File: config.mk
export PLATFORM = ihp-sg13g2
export DESIGN_NAME = core_sequencer
export DESIGN_NICKNAME = d
export VERILOG_FILES = /design/src/rtl/core_sequencer.sv
export SDC_FILE = /design/constraint.sdc
export NUM_CORES = 1
export LEC_CHECK = 0
export ABC_AREA = 1
export BUFFER_PORTS_ARGS = -buffer_cell sg13g2_buf_1
export CAP_MARGIN = 20
export CORE_MARGIN = 24
export CORE_UTILIZATION = 41
export CTS_BUF_LIST = sg13g2_buf_16
export DETAILED_ROUTE_END_ITERATION = 12
export PLACE_DENSITY = 0.87
export SLEW_MARGIN = 15
export SYNTH_ARGS = -nofsm -noshare
export SYNTH_HDL_FRONTEND = slang
export SYNTH_SLANG_ARGS = --single-unit
File: constraint.sdc
create_clock -name clk -period 0.85 [get_ports clk]
set_input_delay 0.1275 -clock clk [delete_from_list [all_inputs] [get_ports clk]]
set_output_delay 0.1275 -clock clk [all_outputs]
set_load 0.005 [all_outputs]
File: src/rtl/core_sequencer.sv
`default_nettype none
// ============================================================================
// Module      : core_sequencer
// Description : Multi-cycle fetch / operand-read / write-back / commit
//               controller for the TP-ISA datapath, with run/step control.
// Revision    : 1.0
// ============================================================================

package types;
  typedef logic [15:0] instr_t;

  localparam logic [3:0] op_store  = 4'h8;
  localparam logic [3:0] op_br     = 4'h9;
  localparam logic [3:0] op_brn    = 4'hA;
  localparam logic [3:0] op_setbar = 4'hB;

  function automatic logic [3:0] opcode_of(input instr_t i);
    return i[15:12];
  endfunction
endpackage

module core_sequencer #(
  parameter int WIDTH      = 8,
  parameter int ADDR_WIDTH = 8,
  parameter int PC_WIDTH   = 8
) (
  input  logic                  clk,
  input  logic                  reset,
  input  logic                  run,
  input  logic                  step,
  output logic                  busy,
  input  logic [PC_WIDTH-1:0]   pc,
  output logic                  imem_req,
  output logic [PC_WIDTH-1:0]   imem_addr,
  input  logic                  imem_ack,
  input  types::instr_t         imem_rdata,
  output types::instr_t         instr,
  input  logic [ADDR_WIDTH-1:0] dp_addr [1:2],
  input  logic [WIDTH-1:0]      dp_wdata,
  output logic [WIDTH-1:0]      rdata [1:2],
  output logic                  dp_en,
  output logic                  mem_req,
  output logic                  mem_we,
  output logic [ADDR_WIDTH-1:0] mem_addr,
  output logic [WIDTH-1:0]      mem_wdata,
  input  logic                  mem_ack,
  input  logic [WIDTH-1:0]      mem_rdata
);

  typedef enum logic [2:0] {
    S_IDLE   = 3'd0,
    S_FETCH  = 3'd1,
    S_RD1    = 3'd2,
    S_RD2    = 3'd3,
    S_WB     = 3'd4,
    S_COMMIT = 3'd5
  } state_t;

  state_t          r_state;
  state_t          w_next;
  types::instr_t   r_instr;
  logic [WIDTH-1:0] r_rdata1;
  logic [WIDTH-1:0] r_rdata2;
  logic            r_step;
  logic [3:0]      w_cur_op;

  // First memory phase of an instruction, decided from the word being fetched.
  function automatic state_t first_phase(input logic [3:0] op);
    if (op == types::op_store)
      return S_WB;
    else if (op == types::op_br || op == types::op_brn)
      return S_COMMIT;
    else if (op == types::op_setbar)
      return S_RD2;
    else
      return S_RD1;
  endfunction

  assign w_cur_op  = types::opcode_of(r_instr);
  assign busy      = (r_state != S_IDLE);
  assign imem_addr = pc;
  assign instr     = r_instr;
  assign rdata[1]  = r_rdata1;
  assign rdata[2]  = r_rdata2;

  always_ff @(posedge clk) begin
    if (reset) begin
      r_state  <= S_IDLE;
      r_instr  <= '0;
      r_rdata1 <= '0;
      r_rdata2 <= '0;
      r_step   <= 1'b0;
    end else begin
      r_state <= w_next;
      if (r_state == S_IDLE && !run && step)
        r_step <= 1'b1;
      else if (r_state == S_COMMIT)
        r_step <= 1'b0;
      if (r_state == S_FETCH && imem_ack)
        r_instr <= imem_rdata;
      if (r_state == S_RD1 && mem_ack)
        r_rdata1 <= mem_rdata;
      if (r_state == S_RD2 && mem_ack)
        r_rdata2 <= mem_rdata;
    end
  end

  always_comb begin
    w_next    = r_state;
    imem_req  = 1'b0;
    mem_req   = 1'b0;
    mem_we    = 1'b0;
    mem_addr  = '0;
    mem_wdata = '0;
    dp_en     = 1'b0;
    case (r_state)
      S_IDLE: begin
        if (run || step)
          w_next = S_FETCH;
      end
      S_FETCH: begin
        imem_req = 1'b1;
        if (imem_ack)
          w_next = first_phase(types::opcode_of(imem_rdata));
      end
      S_RD1: begin
        mem_req  = 1'b1;
        mem_addr = dp_addr[1];
        if (mem_ack)
          w_next = S_RD2;
      end
      S_RD2: begin
        mem_req  = 1'b1;
        mem_addr = dp_addr[2];
        if (mem_ack)
          w_next = (w_cur_op == types::op_setbar) ? S_COMMIT : S_WB;
      end
      S_WB: begin
        mem_req   = 1'b1;
        mem_we    = 1'b1;
        mem_addr  = dp_addr[1];
        mem_wdata = dp_wdata;
        if (mem_ack)
          w_next = S_COMMIT;
      end
      S_COMMIT: begin
        dp_en  = 1'b1;
        // A pending single step halts here even if run rose meanwhile.
        w_next = (run && !r_step) ? S_FETCH : S_IDLE;
      end
      default: w_next = S_IDLE;
    endcase
  end

endmodule
`default_nettype wire
==> results.toml, run 1 <==
[timing]
hold_violations = 0
fin_crit_sh_pct = 128
setup_viol = 57
fin_setup_tns_ns = -7.59
drv_fanout = 0
setup_ws_ns = -0.234
slew_violations = 0
fin_worst_skew_ns = 0.00306
min_period_ns = 1.08
worst_slew_pin_slew_ns = 0.157
rsz0062_at_grt = "true"
max-slew-margin-rel_pct = 93.7
fin_hold_ws_ns = 0.122
fmax_ghz = 0.922

[cts]
hold_buffers = 0
clock_sinks = 36
cts_root_buf = "buf_16"
worstSkewPairLatency_ns = 0.16
path_clk_slew_ns = 0.02
clock_path_buffers = 2
htree_levels = 3
numCtsBuffers = 9
cts_tree = "done"

[floorplanning]
pin_count = 123
rows = 23
start_util_pct = 43.5
taps = 0
dieArea_um2 = 19600
coreArea_um2 = 7970
die_y_um = 140
die_w_um = 140

[critical_path]
cp.depth = 7
worst_path_max_delay_cell = "dfrbpq_2"
criticalPathCategory = "reg2out"
worstReg2RegStart = "r_state[1]"
path_delay_family = "buffers and inverters"
rr_endpoint = "r_rdata1[6]"
reg2reg_slack_ns = -0.18
crit_path_start_kind = "flop"
slowest_delay_ns = 0.21
path_cells = "nor2_2 -> nand2_2 -> o21ai_1 -> buf_4 -> nand2_1 -> o21ai_1 -> buf_1"
rr_worst_depth = 10
cp-end-kind = "output pin"
crit_top_cell = "o21ai_1"
cp_max_fo = 8
cp.arrival_ns = 0.96
worst-path-buf-inv = 2
cp.required_ns = 0.72

[detailed_routing]
wirelength_mm = 10.4
drt_pre_antenna_iters = 4
wl_per_cell_um = 23.3
num_vias = 2177
drtIter0Drc = 134
routed_via_density = 4.86
antenna_left = 0
drc = 0

[run_status]
status = "finished with violations"
violations = "negative setup slack"

[global_route]
grt_pass1_vias = 2090
grt_pass1_wl_mm = 14.8
grtUsageTotal_pct = 6.95
grt-ovfl-total = 0
antenna_found_initial = 0
grt_start_max_net_pins = 9

[placement]
gp_congestion = 0.528
dp_hpwl_mm = 7.86
port_buffers = 106

[power]
clkPwrFrac_pct = 29.8
peakVddDrop_mv = 9.40
cellLeakagePower_nw = 185
power_density_nw_per_um2 = 1250
switching_share_pct = 24.4
p_seq_share_pct = 40.5
comb_power_share_pct = 29.6
p_int_mw = 5.46
power.total_mw = 7.22
p_switching_mw = 1.76

[yosys]
syn_inst = 246
ys_seq_area_share_pct = 50.9
synth-simple-area-share_pct = 15.0
ys_ff_latch = 36
synthDistinctLibCells = 22
synth-xor-area-share_pct = 0
yosysWarnings = 1
synth_compound_area_share_pct = 20.2
synth_comb_area_leader = "compound AO/OA/AOI/OAI gates"
synth_mux_area_share_pct = 0
syn_area_um2 = 3470
syn_avg_cell_area_um2 = 14.1

[worst_hold_path]
hold_path_end = "r_step"
min_path_cells = 2
hp-start = "reset"
worst_hold_path_type = "in2reg"

[finish]
final_nets = 505
utilization_pct = 72.2
drive_gt1_share_pct = 22.1
diodes = 0
syn_to_final_growth_pct = 66.0

[flow_run]
maxCapViolCount = 0
## sequential cells by signal (all words and copies together), names as in the netlist
register	flops
instr	16
r_rdata1	8
r_rdata2	8
r_state	3
r_step	1
## cells in the final DEF, fill, tap and decap left out
cell,count
buf_8,17
nor2b_1,3
o21ai_1,42
nor2_1,7
nor3_2,1
inv_2,2
nor4_1,1
nand3_1,3
buf_16,11
a21oi_1,33
dfrbpq_1,33
nor2_2,6
buf_2,25
tiehi,36
nand2_2,17
inv_1,56
nand2_1,9
dfrbpq_2,3
a21oi_2,2
nor2b_2,8
nand4_1,2
buf_4,4
buf_1,121
inv_4,3
nand2b_1,2
nor3_1,1
## routing by layer
layer   share of wire [%]  vias up  GRT usage [%]  wire length [µm]
Metal3                 35       71           9.06              3610
Metal1                  -     1160              -                 -
Metal5                  0        -              0                 0
Metal4                3.9        0          0.189               406
Metal2                 62      946           19.9              6430
## Yosys cell counts, drive strengths merged
master   n  area [µm²]
a21oi   35         318
buf     18         172
dfrbpq  36        1760
inv     54         305
nand2   26         207
nand2b   2        18.1
nand3    3        27.2
nand4    2        21.8
nor2    13         109
nor2b   11        99.8
nor3     2        25.4
nor4     1        10.9
o21ai   42         381
tiehi    1        7.26
## worst max-delay path by stage
stage	startpoint	endpoint
after global placement	r_state[1]	instr[4]
after CTS	r_state[1]	mem_addr[7]
after floorplan	r_state[1]	r_rdata2[6]
after detailed placement	r_state[1]	instr[6]
final	r_state[0]	mem_addr[5]
after global routing	r_state[0]	mem_addr[5]
## cell type report
| cell class | instances | area [µm²] |
|---|---|---|
| Multi-Input combinational cell | 137 | 1310 |
| Sequential cell | 36 | 1770 |
| Clock inverter | 7 | 38.1 |
| Fill cell | 371 | 2220 |
| Inverter | 54 | 314 |
| Tie cell | 36 | 261 |
| Clock buffer | 9 | 408 |
| Timing Repair Buffer | 169 | 1650 |
## cells by family (layout without fill, tap and decap cells)
family / Yosys count / in the layout
AND/OR/NAND/NOR: 60 / 60
flip-flops: 36 / 36
other: 1 / 36
buffers and inverters: 72 / 239
AO/OA/AOI/OAI: 77 / 77
## metrics by stage
| stage | worst slack [ns] | std cells | cell area (µm²) |
|---|---|---|---|
| after global placement | -0.0253 | 410 | 4720 |
| after CTS | -0.220 | 440 | 5520 |
| final | -0.234 | 448 | 5750 |
| after detailed placement | -0.0815 | 410 | 4720 |
| after global routing | -0.301 | 448 | 5750 |
| after floorplan | -0.0225 | 281 | 3740 |
## power groups by stage
stage               Combinational [mW]  Sequential (mW)  Clock (mW)
finish                            2.14             2.92        2.15
global route                      2.34             2.96        2.25
CTS                               1.86             2.92        2.18
detailed placement                1.48             2.95           0
global placement                  1.43             2.93           0
floorplan                        0.745             2.94           0
## what timing repair did
item,CTS,global route
pin swaps,11,12
setup buffers,16,12
gates resized for setup,40,39
setup endpoints to repair,53,57
hold endpoints to repair,0,0
No activity file was read; power rests on OpenSTA's default activity.
==> run 2: changes to the inputs <==
==> constraint.sdc (replaced) <==
create_clock -name clk -period 0.85 [get_ports clk]
set_input_delay 0.17 -clock clk [delete_from_list [all_inputs] [get_ports clk]]
set_output_delay 0.17 -clock clk [all_outputs]
set_load 0.005 [all_outputs]
==> results.toml, run 2 (synthesized netlist as in run 1, its figures left out) <==
[critical_path]
path_cells = "buf_1 -> nor2_2 -> nand2_2 -> o21ai_1 -> buf_4 -> nand2_1 -> o21ai_1 -> buf_2"
rr_worst_depth = 11
reg2reg_slack_ns = -0.31
slowest_delay_ns = 0.19
path_delay_family = "buffers and inverters"
cp-end-kind = "output pin"
worstReg2RegStart = "r_state[1]"
cp_max_fo = 8
worst-path-buf-inv = 3
cp.depth = 8
crit_start = "r_state[1]"
endpoint = "mem_addr[4]"
rr_endpoint = "r_rdata2[3]"
crit_top_cell = "o21ai_1"
cp.arrival_ns = 1.01
worst_path_max_delay_cell = "dfrbpq_2"
cp.required_ns = 0.68
crit_path_start_kind = "flop"
criticalPathCategory = "reg2out"

[timing]
fin_crit_sh_pct = 139
fmax_ghz = 0.848
hold_violations = 0
min_period_ns = 1.18
slew_violations = 0
worst_slew_pin_slew_ns = 0.231
setup_ws_ns = -0.329
fin_hold_ws_ns = 0.152
fin_worst_skew_ns = 0.00257
setup_viol = 57
drv_fanout = 0
rsz0062_at_grt = "true"
max-slew-margin-rel_pct = 90.8

[detailed_routing]
drt_pre_antenna_iters = 4
drc = 0
num_vias = 2167
wl_per_cell_um = 22.6
antenna_left = 0
drtIter0Drc = 127
wirelength_mm = 10.2
routed_via_density = 4.79

[floorplanning]
rows = 23
die_y_um = 140
coreArea_um2 = 7970
taps = 0
pin_count = 123
dieArea_um2 = 19600
die_w_um = 140
start_util_pct = 43.5

[finish]
syn_to_final_growth_pct = 66.8
diodes = 0
drive_gt1_share_pct = 19.7
fin_area_um2 = 5780
largest_reg_flops = 16
utilization_pct = 72.5
final_nets = 509
final_cell_mix = "buf_1, inv_1, o21ai_1"
final_common_cell = "buf_1"
fin_cells = 452

[worst_hold_path]
worst_hold_path_type = "in2reg"
min_path_cells = 2

[global_route]
antenna_found_initial = 0
grt_pass1_vias = 2060
grtUsageTotal_pct = 6.83
grt_pass1_wl_mm = 14.4
grt_start_max_net_pins = 9
grt-ovfl-total = 0

[power]
peakVddDrop_mv = 23.2
power_density_nw_per_um2 = 1250
power.total_mw = 7.25
cellLeakagePower_nw = 187

[cts]
hold_buffers = 0
clock_path_buffers = 2
cts_root_buf = "buf_16"
htree_levels = 3
cts_tree = "done"
numCtsBuffers = 9
path_clk_slew_ns = 0.02
clock_sinks = 36
worstSkewPairLatency_ns = 0.16

[placement]
port_buffers = 106
placed_cells = 412
dp_hpwl_mm = 7.88
dpl_cell_area_um2 = 4750
gp_congestion = 0.534

[run_status]
status = "finished with violations"
violations = "negative setup slack"

[flow_run]
maxCapViolCount = 0
==> run 2: timing repair <==
item	CTS	global route
resized for setup	44	24
setup buffers	21	5
pin swaps	7	8
setup endpoints to repair	56	57
==> run 2: how the worst min path moves through the flow <==
stage                      startpoint          end  slack [ns]
after floorplan                 reset       r_step        0.22
after CTS                       reset       r_step        0.14
after global routing            reset       r_step        0.15
final                           reset       r_step        0.15
after global placement    r_rdata1[6]  r_rdata1[6]        0.27
after detailed placement  r_rdata1[6]  r_rdata1[6]        0.28
==> run 2: layout make-up <==
cell class,count,area (µm²)
Multi-Input combinational cell,137,1260
Clock inverter,7,38.1
Clock buffer,9,408
Inverter,54,323
Fill cell,361,2190
Tie cell,36,261
Timing Repair Buffer,173,1720
Sequential cell,36,1770
==> run 2: per-layer routing <==
layer / vias to the layer above / GRT usage [%] / wire, µm
Metal1: 1167 / - / -
Metal2: 954 / 19.4 / 6230
Metal3: 46 / 9.07 / 3680
Metal5: - / 0 / 0
Metal4: 0 / 0.0471 / 306
==> run 2: through the flow <==
stage / setup WS (ns) / setup TNS (ns)
detailed placement: -0.104 / -3.52
global placement: -0.0690 / -1.75
global route: -0.398 / -17.29
finish: -0.329 / -14.37
floorplan: -0.0225 / -0.183
CTS: -0.273 / -8.27
==> run 2: power by group <==
part | switching, mW | internal (mW)
Combinational | 1.04 | 1.16
Clock | 0.584 | 1.56
Sequential | 0.121 | 2.79
==> run 3: changes to the inputs <==
--- a/config.mk
+++ b/config.mk
@@ -9,10 +9,10 @@
 export BUFFER_PORTS_ARGS = -buffer_cell sg13g2_buf_1
 export CAP_MARGIN = 20
 export CORE_MARGIN = 24
-export CORE_UTILIZATION = 41
+export CORE_UTILIZATION = 49
 export CTS_BUF_LIST = sg13g2_buf_16
 export DETAILED_ROUTE_END_ITERATION = 12
-export PLACE_DENSITY = 0.87
+export PLACE_DENSITY = 0.95
 export SLEW_MARGIN = 15
 export SYNTH_ARGS = -nofsm -noshare
 export SYNTH_HDL_FRONTEND = slang
==> constraint.sdc (replaced) <==
create_clock -name clk -period 1.5 [get_ports clk]
set_input_delay 0.3 -clock clk [delete_from_list [all_inputs] [get_ports clk]]
set_output_delay 0.3 -clock clk [all_outputs]
set_load 0.005 [all_outputs]
==> results.toml, run 3 (synthesized netlist as in run 1, its figures left out) <==
[critical_path]
cp.required_ns = 1.20
slowest_delay_ns = 0.24
cp.arrival_ns = 1.10
worst_path_max_delay_cell = "dfrbpq_1"
criticalPathCategory = "reg2out"
crit_path_start_kind = "flop"
cp-end-kind = "output pin"
crit_start = "r_state[1]"
reg2reg_slack_ns = 0.26
rr_endpoint = "instr[6]"
worstReg2RegStart = "r_state[0]"
rr_worst_depth = 7
path_cells = "inv_4 -> nor2_2 -> inv_2 -> nor2_2 -> inv_2 -> buf_1 -> o21ai_1 -> buf_1"
cp_max_fo = 8

[detailed_routing]
antenna_left = 0
wirelength_mm = 8.89
drc = 0
routed_via_density = 4.79
wl_per_cell_um = 22.3
drt_pre_antenna_iters = 4
drtIter0Drc = 116
num_vias = 1911

[floorplanning]
start_util_pct = 52.0
pin_count = 123
rows = 21
dieArea_um2 = 17400
die_w_um = 132
coreArea_um2 = 6670
die_y_um = 132
taps = 0

[finish]
multiInputGateArea_um2 = 1220
seq_area_um2 = 1760
final_cell_mix = "buf_1, inv_1, o21ai_1"
final_common_cell = "buf_1"
syn_to_final_growth_pct = 40.7
drive_gt1_share_pct = 6.77
diodes = 0
fill_cells = 317
final_nets = 459
largest_reg_flops = 16

[timing]
fin_worst_skew_ns = 0.00196
fin_hold_ws_ns = 0.280
max-slew-margin-rel_pct = 91.9
worst_slew_pin_slew_ns = 0.203
slew_violations = 0
setup_viol = 0
fmax_ghz = 0.716
drv_fanout = 0
hold_violations = 0
min_period_ns = 1.40
fin_setup_tns_ns = 0
rsz0062_at_grt = "false"
fin_crit_sh_pct = 93.1

[cts]
numCtsBuffers = 9
htree_levels = 3
clock_sinks = 36
path_clk_slew_ns = 0.02
worstSkewPairLatency_ns = 0.16
cts_setup_buffers = 0
cts_tree = "done"
cts_resized = 0
cts_root_buf = "buf_16"
clock_path_buffers = 2
hold_buffers = 0

[run_status]
status = "finished clean"

[power]
cellLeakagePower_nw = 142
power.total_mw = 3.56
power_density_nw_per_um2 = 731
peakVddDrop_mv = 6.69

[worst_hold_path]
hp-start = "r_rdata2[2]"
hold_path_end = "r_rdata2[2]"
worst_hold_path_type = "reg2reg"
min_path_cells = 2

[global_route]
antenna_found_initial = 0
grt-ovfl-total = 0
grt_start_max_net_pins = 9
grtUsageTotal_pct = 7.12
grt_pass1_wl_mm = 13.5
grt_pass1_vias = 1918

[placement]
dp_hpwl_mm = 7.65
gp_congestion = 0.529
port_buffers = 106

[flow_run]
maxCapViolCount = 0
==> run 3: critical path: cells and delay by family (launching register included) <==
| kind | cells | cell delay [ns] |
|---|---|---|
| and+or+nand+nor | 2 | 0.18 |
| AOI/OAI and AO/OA | 1 | 0.12 |
| DFF | 1 | 0.24 |
| buffers and inverters | 5 | 0.41 |
==> run 3: power by group <==
group          internal (mW)  switching (mW)
clock                  0.877           0.320
combinational          0.281           0.424
sequential              1.58          0.0858
==> run 3: layout make-up <==
cell class	count	share of cell area, %
Clock buffer	9	8.37
Clock inverter	4	0.446
Inverter	54	6.25
Multi-Input combinational cell	137	25.0
Sequential cell	36	36.2
Tie cell	36	5.36
Timing Repair Buffer	123	18.5
==> run 3: worst max path at each step <==
stage,endpoint,slack [ns],depth (start not counted)
global route,mem_addr[4],0.02,8
global placement,mem_addr[7],0.31,7
CTS,mem_addr[2],0.04,7
floorplan,mem_addr[0],0.51,7
finish,mem_addr[4],0.10,8
detailed placement,mem_addr[2],0.22,7
==> run 3: through the flow <==
stage | std cells | setup slack [ns] | cell area (µm²) | utilization, %
floorplan | 281 | 0.507 | 3720 | -
global placement | 385 | 0.311 | 4440 | 66.6
detailed placement | 385 | 0.223 | 4440 | 66.6
CTS | 398 | 0.0431 | 4870 | 73.0
global route | 399 | 0.0182 | 4880 | 73.1
finish | 399 | 0.103 | 4880 | 73.1
==> run 3: routing by layer <==
metal / global-route usage, % / routed length (µm)
Metal2: 19.7 / 5310
Metal3: 9.82 / 3380
Metal5: 0 / 0
Metal4: 0.158 / 199
